===== config.mk =====
export PLATFORM = ihp-sg13g2
export DESIGN_NAME = signed_int_divider
export DESIGN_NICKNAME = d
export VERILOG_FILES = /design/src/rtl/int_div_pkg.sv /design/src/rtl/int_div_step.sv /design/src/rtl/signed_int_divider.sv
export SDC_FILE = /design/constraint.sdc
export NUM_CORES = 1
export LEC_CHECK = 0
export BUFFER_PORTS_ARGS = -buffer_cell sg13g2_buf_2
export CORE_MARGIN = 24
export CORE_UTILIZATION = 50
export DETAILED_ROUTE_END_ITERATION = 8
export PLACE_DENSITY = 0.7
export SETUP_SLACK_MARGIN = 0.1
export SYNTH_ARGS = -nofsm -noshare
export SYNTH_HDL_FRONTEND = slang
export SYNTH_HIERARCHICAL = 1
export SYNTH_SLANG_ARGS = --single-unit

===== constraint.sdc =====
create_clock -name CLK -period 2.4 [get_ports CLK]
set_clock_uncertainty 0.1 [all_clocks]
set_input_delay 0.24 -clock CLK [delete_from_list [all_inputs] [get_ports CLK]]
set_output_delay 0.24 -clock CLK [all_outputs]
set_load 0.02 [all_outputs]

===== src/rtl/int_div_pkg.sv =====
// Shared types and helpers for the signed integer divider.
// Sign helpers work at 64 bits; callers truncate to WIDTH.
package int_div_pkg;

  typedef enum logic [1:0] {
    IDLE,
    CALC,
    DONE
  } div_state_t;

  function automatic logic [63:0] neg64(
    input logic [63:0] x
  );
    return ~x + 64'd1;
  endfunction

  function automatic logic [63:0] cneg64(
    input logic [63:0] x,
    input logic        n
  );
    return n ? neg64(x) : x;
  endfunction

endpackage


===== src/rtl/int_div_step.sv =====
// One restoring division step: shift in a dividend bit,
// subtract the divisor when it fits.
module int_div_step #(
  parameter int WIDTH = 8
) (
  input  logic [WIDTH:0]   i_prem,
  input  logic [WIDTH-1:0] i_dvs,
  input  logic             i_bit,
  output logic [WIDTH:0]   o_rem,
  output logic             o_qbit
);

  logic [WIDTH+1:0] w_shift;
  logic [WIDTH+1:0] w_dvs_ext;

  assign w_shift   = {i_prem, i_bit};
  assign w_dvs_ext = {2'b00, i_dvs};
  assign o_qbit    = (w_shift >= w_dvs_ext);
  assign o_rem     = o_qbit
                   ? (WIDTH+1)'(w_shift - w_dvs_ext)
                   : (WIDTH+1)'(w_shift);

endmodule


===== src/rtl/signed_int_divider.sv =====
// Radix-2 restoring divider, signed/unsigned per request,
// valid/ready on both sides, early-out for div-by-zero/overflow.
module signed_int_divider
  import int_div_pkg::*;
#(
  parameter int WIDTH    = 8,
  parameter int LOGWIDTH = $clog2(WIDTH)
) (
  input  logic             CLK,
  input  logic             RST,
  input  logic             DataVal,
  output logic             DataRdy,
  input  logic             Signed,
  input  logic [WIDTH-1:0] Dividend,
  input  logic [WIDTH-1:0] Divisor,
  output logic             ResultVal,
  input  logic             ResultRdy,
  output logic [WIDTH-1:0] Quotient,
  output logic [WIDTH-1:0] Remainder,
  output logic             DivByZeroExc,
  output logic             OverflowExc
);

  localparam logic [WIDTH-1:0] MIN =
    {1'b1, {(WIDTH-1){1'b0}}};
  localparam logic [LOGWIDTH-1:0] LAST =
    LOGWIDTH'(WIDTH-1);

  div_state_t          r_state;
  logic [WIDTH-1:0]    r_dvd;
  logic [WIDTH-1:0]    r_dvs;
  logic [WIDTH:0]      r_rem;
  logic [WIDTH-1:0]    r_quo;
  logic [LOGWIDTH-1:0] r_cnt;
  logic                r_qsign;
  logic                r_rsign;
  logic                r_rv;
  logic [WIDTH-1:0]    r_q_out;
  logic [WIDTH-1:0]    r_r_out;
  logic                r_dbz;
  logic                r_ovf;

  logic             w_dvd_neg;
  logic             w_dvs_neg;
  logic [WIDTH-1:0] w_dvd_mag;
  logic [WIDTH-1:0] w_dvs_mag;
  logic             w_dbz;
  logic             w_ovf;
  logic [WIDTH:0]   w_rem_nx;
  logic             w_qbit;
  logic [WIDTH-1:0] w_quo_nx;
  logic [WIDTH-1:0] w_q_fin;
  logic [WIDTH-1:0] w_r_fin;

  assign w_dvd_neg = Signed & Dividend[WIDTH-1];
  assign w_dvs_neg = Signed & Divisor[WIDTH-1];
  assign w_dvd_mag =
    WIDTH'(cneg64(64'(Dividend), w_dvd_neg));
  assign w_dvs_mag =
    WIDTH'(cneg64(64'(Divisor), w_dvs_neg));

  assign w_dbz = (Divisor == '0);
  assign w_ovf = Signed & (Dividend == MIN)
               & (Divisor == '1);

  int_div_step #(
    .WIDTH (WIDTH)
  ) u_step (
    .i_prem (r_rem),
    .i_dvs  (r_dvs),
    .i_bit  (r_dvd[WIDTH-1]),
    .o_rem  (w_rem_nx),
    .o_qbit (w_qbit)
  );

  assign w_quo_nx = WIDTH'({r_quo, w_qbit});
  assign w_q_fin  =
    WIDTH'(cneg64(64'(w_quo_nx), r_qsign));
  assign w_r_fin  =
    WIDTH'(cneg64(64'(WIDTH'(w_rem_nx)), r_rsign));

  // Ready is forced low while reset is asserted.
  assign DataRdy      = RST & (r_state == IDLE);
  assign ResultVal    = r_rv;
  assign Quotient     = r_q_out;
  assign Remainder    = r_r_out;
  assign DivByZeroExc = r_dbz;
  assign OverflowExc  = r_ovf;

  // Control FSM plus iteration datapath and result registers.
  always_ff @(posedge CLK) begin
    if (!RST) begin
      r_state <= IDLE;
      r_dvd   <= '0;
      r_dvs   <= '0;
      r_rem   <= '0;
      r_quo   <= '0;
      r_cnt   <= '0;
      r_qsign <= 1'b0;
      r_rsign <= 1'b0;
      r_rv    <= 1'b0;
      r_q_out <= '0;
      r_r_out <= '0;
      r_dbz   <= 1'b0;
      r_ovf   <= 1'b0;
    end else begin
      unique case (r_state)
        IDLE: begin
          if (DataVal) begin
            r_dvd   <= w_dvd_mag;
            r_dvs   <= w_dvs_mag;
            r_qsign <= w_dvd_neg ^ w_dvs_neg;
            r_rsign <= w_dvd_neg;
            r_rem   <= '0;
            r_quo   <= '0;
            r_cnt   <= LAST;
            if (w_dbz) begin
              r_q_out <= '1;
              r_r_out <= Dividend;
              r_dbz   <= 1'b1;
              r_ovf   <= 1'b0;
              r_rv    <= 1'b1;
              r_state <= DONE;
            end else if (w_ovf) begin
              r_q_out <= MIN;
              r_r_out <= '0;
              r_dbz   <= 1'b0;
              r_ovf   <= 1'b1;
              r_rv    <= 1'b1;
              r_state <= DONE;
            end else begin
              r_dbz   <= 1'b0;
              r_ovf   <= 1'b0;
              r_state <= CALC;
            end
          end
        end
        CALC: begin
          r_rem <= w_rem_nx;
          r_dvd <= r_dvd << 1;
          r_quo <= w_quo_nx;
          r_cnt <= r_cnt - 1'b1;
          if (r_cnt == '0) begin
            r_q_out <= w_q_fin;
            r_r_out <= w_r_fin;
            r_rv    <= 1'b1;
            r_state <= DONE;
          end
        end
        DONE: begin
          if (ResultRdy) begin
            r_rv    <= 1'b0;
            r_state <= IDLE;
          end
        end
        default: r_state <= IDLE;
      endcase
    end
  end

endmodule


### Word level (Yosys, flattened, before mapping)

Index checks and enable logic that the tools add are counted.

* register bits: 58

* add/sub/neg operators: 6
* order comparisons: 1
* multiplexer cells: 38
* bitwise gates (word level): 10
* equal/unequal tests: 8
* reductions and logical operators: 10

Operator list (count)
* $mux 8: 13
* $pmux 8 s2: 3
* $add 8x1->8 const B: 4
* $not 8->8: 4
* $mux 9: 2
* $pmux 9 s2: 1
* $eq 8x8->1 const B: 2
* $pmux 7 s2: 1
* $ge 10x8->1: 1
* $mux 2: 5
* $sub 9x8->9: 1
* $logic_not 8->1: 1
* $mux 1: 8
* $mux 7: 1
* $ne 2x2->1 const B: 3
* $pmux 2 s3: 1
* $pmux 3 s2: 1
* $and 1x1->1: 5
* $reduce_and 5->1: 1
* $reduce_and 2->1: 2
* $reduce_and 4->1: 1
* $logic_not 3->1: 1
* $mux 3: 1
* $ne 3x3->1 const B: 1
* 9 further kinds: 9

### Longest topological paths before layout

* depth in word-level cells: 7
* gate-level depth with buffers: 14
* gate-level depth less buffers: 13

### By module

The synthesis kept the hierarchy.

By module, submodules not included
* signed_int_divider: area each 6010.3 µm², cells each 383, times used 1, sequential area each 2841.4 µm²
* int_div_step: area each 923.4 µm², cells each 92, times used 1, sequential area each 0.0 µm²

### Worst setup path after synthesis

No wires, ideal clock.

* kind: flip-flop to flip-flop
* from: reg r_dvd[7]
* to: reg r_r_out[7], in the netlist Remainder[7]
* data arrival time: 1.864 ns
* slack: 0.318 ns
* library setup time: 0.118 ns
* stages on the path, launching flop included: 14
* period minus slack after synthesis: 2.082 ns
* cells stage by stage: dfrbpq_1 > nand2b_2 > a221oi_1 > a21oi_1 > o21ai_1 > and3_2 > inv_4 > nand2_1 > xnor2_1 > or4_1 > nor4_1 > mux2_1 > a21oi_1 > mux2_1

* longest elaborated chain between the ends: 7

RTL lines
* start, declared: line signed_int_divider.sv:30 `logic [WIDTH-1:0] r_dvd;`
* start signal, assigned: line signed_int_divider.sv:110 `r_dvd <= w_dvd_mag;`
* start signal, assigned: line signed_int_divider.sv:140 `r_dvd <= r_dvd << 1;`
* $ge 10x8->1: line int_div_step.sv:18 `assign o_qbit = (w_shift >= w_dvs_ext);`
* via w_qbit: line signed_int_divider.sv:50 `logic w_qbit;`
* $mux 9: line int_div_step.sv:20 `? (WIDTH+1)'(w_shift - w_dvs_ext)`
* via w_rem_nx[1]: line signed_int_divider.sv:49 `logic [WIDTH:0] w_rem_nx;`
* $not 8->8: line int_div_pkg.sv:14 `return ~x + 64'd1;`
* $add 8x1->8: line int_div_pkg.sv:14
* $mux 8: line int_div_pkg.sv:21 `return n ? neg64(x) : x;`
* $mux 8: line signed_int_divider.sv:143 `if (r_cnt == '0) begin`
* $pmux 8 s2: line signed_int_divider.sv:107 `unique case (r_state)`
* end signal, assigned: line signed_int_divider.sv:119 `r_r_out <= Dividend;`
* end signal, assigned: line signed_int_divider.sv:145 `r_r_out <= w_r_fin;`
* end, declared: line signed_int_divider.sv:39 `logic [WIDTH-1:0] r_r_out;`

The timed path passes the listed nets, and every way through them passes these cells. The select of a mux whose other input is x is not followed.
A chain may end at the register's enable or synchronous reset.

### Final worst setup path

Ends and elaborated chain as after synthesis.

==> results.toml <==
[sta]
fmax_mhz = 449
finalSetupViolCount = 0
relSlewSlack = 0.869
drv_fanout = 1
rsz0062_at_grt = "true"
post-route-min-period_ns = 2.23
fin_crit_sh = 0.929
setup_tns_ns = 0
tightest_slew_ns = 0.329
slew_violations = 0
hold_viol = 0

[critical_path]
r2r_start = "r_dvd[7]"
cp_num_cells = 13
critPathTopFamily = "simple AND/OR/NAND/NOR gates"
critPathArrivalTime_ns = 2.34
path_max_fanout = 6
r2r_end = "Remainder[7]"
ff2ff_setup_slack_ns = 0.17
cp-start-kind = "register"
worst-r2r-cell-count = 13
critical-path-slowest-cell = "or4_1"
path_buf_inv = 1
cp_cell_sequence = "nand2b_2, o21ai_1, a221oi_1, o21ai_1, and3_2, inv_4, nand2_2, xnor2_1, or4_1, nor4_2, mux2_1, a21oi_2, mux2_1"
cpPeakStageDelay_ns = 0.29
worstSetupPathType = "register to register"
worstPathRequired_ns = 2.51
critPathCaptureType = "register"

[clock_network]
clk_latency_ns = 0.33
cts_buffers = 17
clk_path_buf_depth = 2
clock-sinks = 58
htree_levels = 4
hold_buffers = 0
cts.reportedPaths.clkPinSlew_ns = 0.03
cts_tree = "done"
clock-root-buffer = "buf_4"

[status]
violations = "fanout limit"
status = "complete, but fails checks"

[power_and_ir_drop]
power.switching_mw = 0.619
power_density_mw_per_mm2 = 331
seqPwrFrac = 0.518
combPwrFrac = 0.190
swShare = 0.227
p_int_mw = 2.10
p_leak_nw = 354
p_total_mw = 2.72
clkPwrFrac = 0.292
peakVddDrop_uv = 4540

[cells_and_area]
nets = 625
fin_cells = 608
area_growth_pct = 18.6
diodes = 0
fin_util = 0.617
drive_above_1_share = 0.115
fin_area_mm2 = 0.00822

[detailed_routing]
vias_per_cell = 5.96
ant_nets = 0
wl_per_cell_um = 23.0
dr.pass1.iters = 4
drc = 0
drt_iter0_drc = 275
routed_wl_um = 14000
vias = 3622
drt-metal2-wl_um = 7210
routed-wl-metal3_um = 6340
wl_metal4_um = 426

[logic_synthesis]
ys_top_cells_by_count = "58 x dfrbpq_1, 47 x nor2_1, 46 x nand2_1, 42 x o21ai_1, 39 x a21oi_1"
syn_area_mm2 = 0.00693
synth_cell_types = 34
ys_top_cells_by_area = "dfrbpq_1 41%, o21ai_1 5.5%, xnor2_1 5.4%"
synth.most_common_cell = "dfrbpq_1"
yosys.area.top_type = "dfrbpq_1"
ys_ff_latch = 58
synth_flop_cell = "dfrbpq_1"
yosys_warnings = 4
synth_seq_area_share = 0.410
synth_area_per_cell_um2 = 14.6
synth_top_cell_area_share = 0.410
syn_inst = 475

[place]
dpl_cell_area_mm2 = 0.00771
hpwl_um = 11100
dp.cells = 577
gp_congestion = 0.508
numPortBuffers = 40

[die]
die_area_mm2 = 0.0275
num_io_pins = 41
core_area_mm2 = 0.0133
initial_core_util = 0.520
rows = 30
die_y_um = 166
num_tap_cells = 0
die_w_um = 166

[grt]
grtUsageTotal = 0.0694
grt_pass1_wl_um = 22500
grt_overflow = 0
grt_antenna_before_repair = 0
first_global_vias = 3626
grt_max_degree = 17

[hold_path]
hold_end = "r_dvs[0]"
holdPathStages = 3
min-delay-start = "Divisor[0]"
worstHoldPathType = "primary input to register"

[run]
drv_cap = 0
-- metal layers --
layer / GRT usage / part of all wire / vias to the layer above
Metal1: - / - / 1906
Metal2: 0.172 / 0.52 / 1625
Metal3: 0.112 / 0.45 / 91
Metal4: 0.000319 / 0.030 / 0
Metal5: 0 / 0 / -
-- power groups by stage --
stage               Combinational, mW  Sequential, mW  Clock, mW
CTS                             0.488            1.41      0.807
detailed placement              0.486            1.42          0
finish                          0.516            1.41      0.796
floorplan                       0.369            1.41          0
global route                    0.575            1.41      0.857
global placement                0.480            1.42          0
-- worst max-delay path by stage --
stage,to,startpoint
finish,Remainder[7],r_dvd[7]
global route,Remainder[7],r_dvd[7]
detailed placement,Remainder[7],r_dvd[7]
global placement,Remainder[7],r_dvd[7]
floorplan,Remainder[7],r_dvd[7]
CTS,Remainder[7],r_dvd[7]
-- registers in the layout, indices dropped and copies added, names as in the netlist --
signal	flops
r_rem	9
Quotient	8
Remainder	8
r_dvd	8
r_dvs	8
r_quo	7
r_cnt	3
r_state	2
DivByZeroExc	1
OverflowExc	1
ResultVal	1
r_qsign	1
r_rsign	1
-- cells in the final DEF, fill, tap and decap left out, drive strengths merged --
cell / n
o21ai: 42
xnor2: 26
or4: 5
a221oi: 11
dfrbpq: 58
nand4: 2
nand2b: 9
and2: 21
or2: 6
buf: 100
and3: 1
or3: 5
a21oi: 39
nor4: 6
a21o: 8
a22oi: 25
and4: 3
mux2: 13
nand3b: 6
inv: 25
xor2: 6
nand2: 46
nor3: 18
nor2b: 12
nand3: 10
tiehi: 58
nor2: 47
-- timing repair --
| action | in CTS | in global routing |
|---|---|---|
| setup buffers | 0 | 8 |
| resized for setup | 0 | 6 |
| setup endpoints to repair | 0 | 9 |
| endpoints found under the hold margin | 0 | 0 |
-- cell type report --
type	count	area, um2
timing repair buffer	83	679
multi-input combinational	367	3750
clock inverter	6	32.7
sequential	58	2840
clock buffer	17	392
tie	58	421
inverter	19	109
fill	748	5110
-- stage by stage --
stage / hold WS [ns] / setup WS, ns
2_1_floorplan: 0.174 / 0.318
3_3_place_gp: 0.189 / 0.249
3_5_place_dp: 0.193 / 0.159
4_1_cts: 0.0160 / 0.136
5_1_grt: 0.00414 / 0.00422
6_report: 0.0228 / 0.171
-- tightest hold or removal path, cell delays in order --
cell	delay, ns
buf_2	0.08
nand2_1	0.04
a21oi_1	0.05
-- cells by family (layout without fill, tap and decap cells) --
family | count (synthesis) | count (layout) | synth area share
buffers and inverters | 49 | 125 | 0.0523
xor gates and xnor gates | 32 | 32 | 0.0670
other | 1 | 58 | 0.00105
muxes | 13 | 13 | 0.0340
and+or+nand+nor | 197 | 197 | 0.253
AOI/OAI and AO/OA | 125 | 125 | 0.183
DFF | 58 | 58 | 0.410
Note: power is estimated with default switching activity, not from simulation.
